**src/rtl/key_sched_pkg.sv**
```systemverilog
// Shared types and default parameters for the front-panel key debounce scheduler.
package key_sched_pkg;

   typedef enum logic [1:0] {
      IDLE,
      SETTLE,
      COMMIT
   } state_t;

   localparam int N_KEYS_DEF     = 4;
   localparam int SETTLE_CYC_DEF = 10;

endpackage

```
**src/rtl/key_scheduler_sync_2ff.sv**
```systemverilog
// Two-flop synchronizer bank that brings the raw button levels into the clk domain.
module sync_2ff #(
   parameter int WIDTH = 1
) (
   input  logic             clk,
   input  logic             rst_n,
   input  logic [WIDTH-1:0] d,
   output logic [WIDTH-1:0] q
);

   logic [WIDTH-1:0] meta;

   // First stage may go metastable; the second stage gives it a full cycle to resolve.
   always_ff @(posedge clk or negedge rst_n) begin
      if (!rst_n) begin
         meta <= '0;
         q    <= '0;
      end else begin
         // NOTE: non-blocking assignments let both stages sample the old value on the same edge, forming a real two-flop chain.
         meta <= d;
         q    <= meta;
      end
   end

endmodule

```
**src/rtl/key_scheduler.sv**
```systemverilog
// Round-robin debounce scheduler: one settle counter shared by all keys, one event per committed level change.
module key_scheduler
   import key_sched_pkg::*;
#(
   parameter int N_KEYS     = N_KEYS_DEF,
   parameter int SETTLE_CYC = SETTLE_CYC_DEF
) (
   input  logic                      clk,
   input  logic                      rst_ext_n,
   input  logic [N_KEYS-1:0]         key_raw,
   output logic                      evt_valid,
   output logic [$clog2(N_KEYS)-1:0] evt_key,
   output logic                      evt_press,
   input  logic                      evt_ready,
   output logic [N_KEYS-1:0]         key_state,
   output logic                      busy
);

   localparam int IDX_W = $clog2(N_KEYS);
   localparam int CNT_W = $clog2(SETTLE_CYC);
   localparam logic [CNT_W-1:0] CNT_LAST = CNT_W'(SETTLE_CYC - 1);

   state_t            state;
   logic [N_KEYS-1:0] ks;
   logic [N_KEYS-1:0] mismatch;
   logic [IDX_W-1:0]  ptr;
   logic [IDX_W-1:0]  cur;
   logic              tgt;
   logic [CNT_W-1:0]  cnt;
   logic              scan_hit;
   logic [IDX_W-1:0]  scan_idx;
   logic [IDX_W:0]    scan_pos;

   sync_2ff #(.WIDTH(N_KEYS)) u_sync (
      .clk   (clk),
      .rst_n (rst_ext_n),
      .d     (key_raw),
      .q     (ks)
   );

   // Next key index after idx, wrapping at N_KEYS (which need not be a power of two).
   function automatic logic [IDX_W-1:0] wrap_inc(input logic [IDX_W-1:0] idx);
      if (idx == IDX_W'(N_KEYS - 1))
         return '0;
      return idx + 1'b1;
   endfunction

   assign mismatch = ks ^ key_state;
   assign busy     = (state != IDLE);

   // Find the first mismatching key at or after ptr, wrapping; the lowest offset from ptr wins.
   always_comb begin
      // NOTE: every variable gets a default before the loop so no path leaves it unassigned, which would infer a latch.
      scan_hit = 1'b0;
      scan_idx = '0;
      scan_pos = '0;
      for (int off = N_KEYS - 1; off >= 0; off--) begin
         scan_pos = {1'b0, ptr} + (IDX_W + 1)'(off);
         if (scan_pos >= (IDX_W + 1)'(N_KEYS))
            scan_pos = scan_pos - (IDX_W + 1)'(N_KEYS);
         if (mismatch[scan_pos[IDX_W-1:0]]) begin
            scan_hit = 1'b1;
            scan_idx = scan_pos[IDX_W-1:0];
         end
      end
   end

   // Scheduler FSM: grant a key, watch it settle, then hold the event until the consumer takes it.
   always_ff @(posedge clk or negedge rst_ext_n) begin
      if (!rst_ext_n) begin
         state     <= IDLE;
         ptr       <= '0;
         cur       <= '0;
         tgt       <= 1'b0;
         cnt       <= '0;
         evt_valid <= 1'b0;
         evt_key   <= '0;
         evt_press <= 1'b0;
         key_state <= '0;
      end else begin
         case (state)
            IDLE: begin
               if (scan_hit) begin
                  cur   <= scan_idx;
                  tgt   <= ks[scan_idx];
                  cnt   <= '0;
                  state <= SETTLE;
               end
            end
            SETTLE: begin
               if (ks[cur] != tgt) begin
                  // Bounce: give up and move past this key so a chattering key cannot hog the counter.
                  ptr   <= wrap_inc(cur);
                  state <= IDLE;
               end else if (cnt == CNT_LAST) begin
                  evt_valid <= 1'b1;
                  evt_key   <= cur;
                  evt_press <= tgt;
                  state     <= COMMIT;
               end else begin
                  cnt <= cnt + 1'b1;
               end
            end
            COMMIT: begin
               if (evt_ready) begin
                  key_state[cur] <= tgt;
                  ptr            <= wrap_inc(cur);
                  evt_valid      <= 1'b0;
                  state          <= IDLE;
               end
            end
            default: state <= IDLE;
         endcase
      end
   end

endmodule

```
**config.mk**
```make
export PLATFORM = asap7
export DESIGN_NAME = key_scheduler
export DESIGN_NICKNAME = d
export VERILOG_FILES = /design/src/rtl/key_sched_pkg.sv /design/src/rtl/key_scheduler_sync_2ff.sv /design/src/rtl/key_scheduler.sv
export SDC_FILE = /design/constraint.sdc
export NUM_CORES = 1
export LEC_CHECK = 0
export ABC_AREA = 1
export BUFFER_PORTS_ARGS = -buffer_cell BUFx4_ASAP7_75t_R
export CORE_UTILIZATION = 59
export CORNER = TC
export CTS_CLUSTER_DIAMETER = 40
export DETAILED_ROUTE_END_ITERATION = 8
export GPL_TIMING_DRIVEN = 0
export PLACE_DENSITY = 0.83
export SLEW_MARGIN = 20
export SYNTH_ARGS = -nofsm -noshare
export SYNTH_HDL_FRONTEND = slang
export SYNTH_HIERARCHICAL = 1
export SYNTH_MINIMUM_KEEP_SIZE = 0
export SYNTH_SLANG_ARGS = --single-unit
```
**constraint.sdc**
```tcl
# times in ps, capacitances in fF
create_clock -name clk -period 360 [get_ports clk]
set_input_delay 18 -clock clk [delete_from_list [all_inputs] [get_ports clk]]
set_output_delay 18 -clock clk [all_outputs]
set_load 2 [all_outputs]
```
==> results of run 1 <==
[critical path, delay by kind of cell (launching register included)]
| kind | cells | cell delay (ps) |
|---|---|---|
| AO/OA/AOI/OAI | 2 | 35 |
| XOR/XNOR | 1 | 39 |
| buffers and inverters | 1 | 31 |
| flip-flops | 1 | 90 |
| AND/OR/NAND/NOR | 4 | 106 |
[cells in the mapped netlist (all sizes together) (2+ instances only)]
library cell,n,area share [%]
OAI22,3,1.7
TIEHI,2,0.34
DFFASRHQN,27,39
AO21,13,4.4
NOR2,28,10
OAI21,17,7.6
NAND2,16,6.3
XOR2,6,3.8
AND3,12,4.0
OR3,2,0.67
AOI21,16,7.2
INV,35,7.1
AND2,7,2.6
BUF,4,1.9
[final cells by class]
cell class / count / area share (%)
multi-input combinational: 126 / 42.8
sequential: 27 / 32.8
timing repair buffer: 27 / 7.72
inverter: 35 / 5.89
tap: 48 / 4.49
tie: 27 / 3.79
buffer: 4 / 1.59
clock buffer: 4 / 0.935
[worst max-delay path by stage]
stage	end	slack, ps	cells after the start
global route	cnt[1]	28	8
global placement	cnt[1]	44	8
detailed placement	cnt[1]	45	8
finish	cnt[1]	39	8
floorplan	cnt[1]	61	8
CTS	cnt[1]	40	8
[through the flow]
| stage | power, mW | cells | hold WS [ps] |
|---|---|---|---|
| CTS | 0.465 | 297 | 0.486 |
| global route | 0.483 | 298 | 0.917 |
| global placement | 0.427 | 282 | 30.5 |
| floorplan | 0.393 | 219 | -3.16 |
| finish | 0.464 | 298 | 2.42 |
| detailed placement | 0.429 | 282 | 30.5 |
[logic make-up (layout without fill, tap and decap cells)]
logic type,Yosys count,in the layout,synth area share [%]
AO/OA/AOI/OAI,51,51,21.7
AND/OR/NAND/NOR,68,68,25.1
XOR/XNOR,7,7,4.43
other,2,27,0.337
buffers and inverters,39,70,8.98
flip-flops,27,27,39.4
[power groups by stage]
stage               registers [mW]  logic, mW  clock network, mW
floorplan                    0.126      0.267                  0
global placement             0.128      0.299                  0
detailed placement           0.128      0.301                  0
CTS                          0.126      0.303             0.0367
global route                 0.127      0.318             0.0383
finish                       0.126      0.302             0.0362
[flip-flops by register name, summed over array words and instances, names as in the netlist]
name,cells
cnt,4
key_state,4
u_sync/meta,4
u_sync/q,4
cur,2
evt_key,2
ptr,2
state,2
evt_press,1
evt_valid,1
tgt,1
[metal layers]
metal  share of wire, %  global-route usage (%)  wire, um
M2                   38                    14.8       148
M3                   53                    14.8       205
M4                  6.5                    1.74        25
M5                  2.1                    1.25         8
M6                    0                       0         0
M7                    0                       0         0
[cell usage in the layout, fill, tap and decap left out]
cell and n:
TIEHIx1_ASAP7_75t_R 27, AO21x1_ASAP7_75t_R 13, OR4x1_ASAP7_75t_R 1, OAI22x1_ASAP7_75t_R 3, NOR2x2_ASAP7_75t_R 3, AND2x2_ASAP7_75t_R 6, DFFASRHQNx1_ASAP7_75t_R 27, BUFx6f_ASAP7_75t_R 2
NOR2x1_ASAP7_75t_R 25, XOR2x1_ASAP7_75t_R 1, OAI21x1_ASAP7_75t_R 17, AO32x1_ASAP7_75t_R 1, NAND2x2_ASAP7_75t_R 4, NOR3x1_ASAP7_75t_R 1, AND3x1_ASAP7_75t_R 12, INVx3_ASAP7_75t_R 9
BUFx4f_ASAP7_75t_R 1, OR5x1_ASAP7_75t_R 1, AND2x4_ASAP7_75t_R 1, OR3x1_ASAP7_75t_R 2, BUFx2_ASAP7_75t_R 16, BUFx3_ASAP7_75t_R 1, XOR2x2_ASAP7_75t_R 5, BUFx4_ASAP7_75t_R 15
INVx1_ASAP7_75t_R 23, AOI21x1_ASAP7_75t_R 16, INVx2_ASAP7_75t_R 3, XNOR2x1_ASAP7_75t_R 1, OA21x2_ASAP7_75t_R 1, NAND2x1_ASAP7_75t_R 12
[repair_timing]
action / 4_1_cts / 5_1_grt
hold endpoints to repair: 32 / 1
hold buffers: 11 / 1
setup endpoints to repair: 0 / 0
==> results.md, run 1 <==
| Quantity | Reported |
|---|---|
| Status | complete, no violations |
| Synthesized instance count | 194 |
| Setup repair after global routing missed its margin | no |
| Setup skew after layout | 5.45 ps |
| Type of the tightest min-delay check | in -> reg |
| Hold EP | u_sync/meta[3] |
| Post-DP HPWL | 308 um |
| Gpl congestion | 0.507 |
| Sequential cell area fraction in the yosys report | 39.4% |
| Summed area of non-filler cells in the final layout | 31.2 um^2 |
| Number of antenna-violating nets in the routed design | 0 |
| Horizontal die dimension | 8.64 um |
| Drt total wl | 387 um |
| Number of design rule violations left after detail routing | 0 |
| # clock sinks | 27 |
| Setup slack after layout | 39.1 ps |
| Total area of sequential cells | 10.2 um^2 |
| Post-Place Cell Area | 30.0 um^2 |
| Combinational fraction of design power | 65.1% |
| CP max FO | 7 |
| Critical Path Source | cur[1] |
| First-pass detailed-route iteration total | 3 |
| Fmax | 3120 MHz |
| Hold Vio Cnt, Final | 0 |
| Worst Hold Launch | key_raw[3] |
| Relative contribution of sequential cells to total power | 27.1% |
| Area of the die | 74.6 um^2 |
| Power density relative to cell area | 14,900 mW/mm^2 |
| Post-Synthesis Mean Instance Area | 0.134 um^2 |
| P_leak | 22.0 nW |
| Final routed wire length divided by cell count | 1.30 um |
| Worst-path cell chain | INVx1, AND3x1, OR4x1, XOR2x2, NOR2x2, NAND2x2, AOI21x1, OAI22x1 |
| Port buffer count | 15 |
| Maximum Capacitance Violations | 0 |
| Final Setup Violations | 0 |
| Share of layout cells above drive strength 1 | 26.8% |
| Arrival @ worst endpoint | 352 ps |
| Total global routing track utilization | 6.75% |
| Count of unique library cells instantiated by Yosys | 28 |
| Part of the total power dissipated in the clock network | 7.8% |
| CP max stage cell | DFFASRHQNx1_ASAP7_75t_R |
| Clock-pin slew on the worst setup and hold paths | 42 ps |
| Die Y | 8.64 um |
| Final worst-path cycle share | 89.1% |
| Via count of the first global-routing pass | 1,599 |
| Number of filler instances in the final layout | 231 |
| Antenna diode count | 0 |
| Area occupied by multi-input gates | 13.3 um^2 |
| Setup crit start kind | flop |
| Net switching power figure | 0.232 mW |
| Internal power summed over all cells | 0.232 mW |
| Pre-CTS worst setup slack | 44.6 ps |
| Clock root cell | BUFx2_ASAP7_75t_R |
| Layout-stage area growth over the synthesis result | 20.0% |
| Total count of max-transition violations in the final report | 0 |
| Capture point of the worst reg-to-reg path | cnt[1] |
| Async set-or-reset flop fraction in the synthesized netlist | 100% |
| Number of storage elements in the synthesis netlist | 27 |
| Via count normalized by instance count | 5.65 |
| Ys flop type | DFFASRHQNx1_ASAP7_75t_R |
| Data required time of the worst path | 392 ps |
| Count of buffers added by post-CTS timing repair for setup | 0 |
| Start of the worst register-to-register path | cur[1] |
| Floorplan core area | 42.7 um^2 |
| Depth of the worst register-to-register path | 8 |
| Remaining global-route overflow | 0 |
| Synthesized area | 26.0 um^2 |
| DRT iter0 DRCs | 27 |
| Clock latency on the worst-skew pair | 50 ps |
| DR vias | 1,684 |
| Maximum cell stage delay along the critical path | 90 ps |
| H-tree Lvls | 1 |
| Switching fraction of total power | 50.0% |
| Category of the critical setup timing path | reg -> reg |
| TritonCTS clock tree | built |
| Slack of the worst reg-to-reg path | 39 ps |
| Number of buffers created by CTS | 3 |
| Slew HR | 62.8% |
| Core Util, Final | 73.0% |
| I/O pin cnt | 16 |
| Synthesis Warnings | 33 |
| Highest ir drop seen on vdd | 0.00382 V |
| Maximum number of pins on one net before global-route repair | 28 |
| Crit path time final | 321 ps |
| Initial standard-cell utilization of the core | 60.9% |
| Number of placement rows | 24 |
| First-pass GRT wire length | 669 um |
| Number of cells traversed by the worst hold path | 3 |
| NumNets Final | 258 |
| Slew @ Worst Pin | 119 ps |
| Number of instances resized during post-cts repair | 0 |
| Setup TNS | 0 ps |
| Bufs on Longest Clock Path | 2 |
| Endpoint type of the worst setup path | flop |
Note: power is estimated with default switching activity, not from simulation.
==> inputs of run 2 (changes only) <==
- CORE_UTILIZATION: 59 -> 50
- CTS_CLUSTER_DIAMETER: 40 -> not set
- PLACE_DENSITY: 0.83 -> 0.73
==> run 2 against run 1 <==
Compared with the run above: combinational power barely moved; clock power barely moved; power rose by 0.35%.
==> results.md, run 2 (same netlist as run 1, synthesis figures left out) <==
| Quantity | Reported | Delta |
|---|---|---|
| Post-DP HPWL | 318 um | +3.1% |
| Clock root cell | BUFx2_ASAP7_75t_R |  |
| Total global routing track utilization | 6.13% | -0.62 points |
| DRT iter0 DRCs | 23 | -15% |
| Bufs on Longest Clock Path | 2 | unchanged |
| Final routed wire length divided by cell count | 1.33 um | +2.1% |
| Final worst-path cycle share | 89.6% | +0.49 points |
| Most used cells in the layout excluding fill and tap cells | DFFASRHQNx1_ASAP7_75t_R (27), TIEHIx1_ASAP7_75t_R (27), NOR2x1_ASAP7_75t_R (25), INVx1_ASAP7_75t_R (23), BUFx2_ASAP7_75t_R (18) |  |
| Floorplan core area | 50.4 um^2 | +18% |
| CP max FO | 9 | +2 |
| Type of the tightest min-delay check | in -> reg |  |
| Antenna diode count | 0 | unchanged |
| Worst slack on hold paths | 2.15 ps | -0.277 ps |
| Number of buffers created by CTS | 3 | unchanged |
| Count of buffers added by post-CTS timing repair for setup | 0 | unchanged |
| Setup TNS | 0 ps | unchanged |
| Remaining global-route overflow | 0 | unchanged |
| Final Setup Violations | 0 | unchanged |
| Number of antenna-violating nets in the routed design | 0 | unchanged |
| Part of the total power dissipated in the clock network | 7.7% | about the same |
| Via count of the first global-routing pass | 1,633 | +2.1% |
| Maximum cell stage delay along the critical path | 93 ps | +3 ps |
| P_leak | 22.1 nW | +0.62% |
| Maximum number of pins on one net before global-route repair | 28 | unchanged |
| Fmax | 3100 MHz | -0.54% |
| Initial standard-cell utilization of the core | 51.5% | -9.3 points |
| Number of filler instances in the final layout | 287 | +24% |
| Clock latency on the worst-skew pair | 50 ps | about the same |
| Layout-stage area growth over the synthesis result | 21.0% |  |
| Horizontal die dimension | 9.21 um | +6.6% |
| Total count of max-transition violations in the final report | 0 | unchanged |
| Arrival @ worst endpoint | 355 ps | +2 ps |
| Net switching power figure | 0.233 mW | +0.58% |
| CP max stage cell | DFFASRHQNx1_ASAP7_75t_R |  |
| Number of design rule violations left after detail routing | 0 | unchanged |
| Hold Vio Cnt, Final | 0 | unchanged |
| Combinational fraction of design power | 65.3% | +0.2 points |
| Clock-pin slew on the worst setup and hold paths | 43 ps | about the same |
| Crit path time final | 323 ps | +1.75 ps |
| Maximum Capacitance Violations | 0 | unchanged |
| TritonCTS clock tree | built |  |
| First-pass GRT wire length | 705 um | +5.4% |
| Depth of the worst register-to-register path | 9 | +1 |
| Pwr Total | 0.465 mW | +0.35% |
| Number of cells traversed by the worst hold path | 3 | unchanged |
| Summed area of non-filler cells in the final layout | 31.4 um^2 | +0.84% |
| H-tree Lvls | 1 | unchanged |
| Status | complete, no violations |  |
| I/O pin cnt | 16 | unchanged |
| Setup repair after global routing missed its margin | no |  |
| Share of layout cells above drive strength 1 | 27.4% | +0.58 points |
| Endpoint type of the worst setup path | flop |  |
| Setup skew after layout | 5.04 ps | -0.408 ps |
| Internal power summed over all cells | 0.232 mW | +0.13% |
| First-pass detailed-route iteration total | 2 | -1 |
| Area of the die | 84.8 um^2 | +14% |
| # clock sinks | 27 | unchanged |
| Relative contribution of sequential cells to total power | 27.0% | about the same |
| Number of instances resized during post-cts repair | 0 | unchanged |
| Switching fraction of total power | 50.1% | +0.11 points |
| Buffers plus inverters on the worst setup path | 1 | unchanged |
| Core Util, Final | 62.3% | -11 points |
| Critical Path Most Common Cell | AOI21x1_ASAP7_75t_R |  |
| Setup crit start kind | flop |  |
| Category of the critical setup timing path | reg -> reg |  |
| Die Y | 9.21 um | +6.6% |
| Hold buffer count at CTS | 11 | unchanged |
| Highest ir drop seen on vdd | 0.00302 V | -21% |
| NumNets Final | 260 | +0.78% |
| Number of placement rows | 26 | +8.3% |
| Drt total wl | 403 um | +4.1% |
| Data required time of the worst path | 392 ps | about the same |
| Gpl congestion | 0.528 | +4.2% |
| Pre-CTS worst setup slack | 43.5 ps | -1.10 ps |
| Post-Place Cell Area | 30.1 um^2 | +0.39% |
| Family with the most delay on the worst path | compound AO/OA/AOI/OAI gates |  |
| Setup slack after layout | 37.4 ps | -1.75 ps |
| Slew HR | 63.9% | +1.1 points |
| Port buffer count | 15 | unchanged |
| Final non-filler cell total | 304 | +2.0% |
| Number of cells on the critical path | 9 | +1 |
| Worst-path cell chain | INVx3, OAI21x1, AOI21x1, NOR2x2, AOI21x1, NOR2x1, AOI21x1, AOI21x1, AOI21x1 |  |
| Slew @ Worst Pin | 116 ps | -3.39 ps |
| Via count normalized by instance count | 5.61 | -0.75% |
| DR vias | 1,705 | +1.2% |
| Power density relative to cell area | 14,800 mW/mm^2 | -0.48% |
| Cell total after placement | 286 | +1.4% |
## run 2: layout make-up
| class | count | area [um^2] | share of cell area, % |
|---|---|---|---|
| tie cells | 27 | 1.18 | 3.76 |
| flip-flops and latches | 27 | 10.2 | 32.6 |
| repair buffers | 29 | 2.55 | 8.12 |
| well taps | 52 | 1.52 | 4.82 |
| inverters | 35 | 1.84 | 5.84 |
| clock buffers | 4 | 0.292 | 0.928 |
| multi-input cells | 126 | 13.3 | 42.4 |
| plain buffers | 4 | 0.496 | 1.58 |
## run 2: final timing paths
path	startpoint	end	slack, ps
min in group asynchronous	rst_ext_n	u_sync/meta[3]	17
setup reg to reg	ptr[0]	tgt	37
setup / recovery	ptr[0]	tgt	37
hold reg to reg	u_sync/meta[0]	u_sync/q[0]	49
max in group asynchronous	rst_ext_n	evt_key[1]	315
hold / removal	key_raw[3]	u_sync/meta[3]	2
## run 2: per-layer routing
layer	global-route usage [%]	share of wire, %	vias up	routed length, um
M1	-	-	703	-
M2	13.9	40	936	162
M3	13.0	53	57	214
M4	1.38	5.2	9	21
M5	1.39	1.2	0	5
M6	0	0	0	0
M7	0	0	-	0
## run 2: power by group through the flow
stage | logic [mW] | registers (mW) | clock network, mW
3_3_place_gp | 0.301 | 0.128 | 0
3_5_place_dp | 0.302 | 0.129 | 0
4_1_cts | 0.305 | 0.126 | 0.0365
5_1_grt | 0.320 | 0.127 | 0.0387
2_1_floorplan | 0.267 | 0.126 | 0
6_report | 0.304 | 0.126 | 0.0360
## run 2: worst register-to-register path, delay by kind of cell, from the launching register on
kind | cells | stage delay (ps)
flops | 1 | 93
simple gates | 2 | 48
buf+inv | 1 | 37
compound gates | 6 | 128
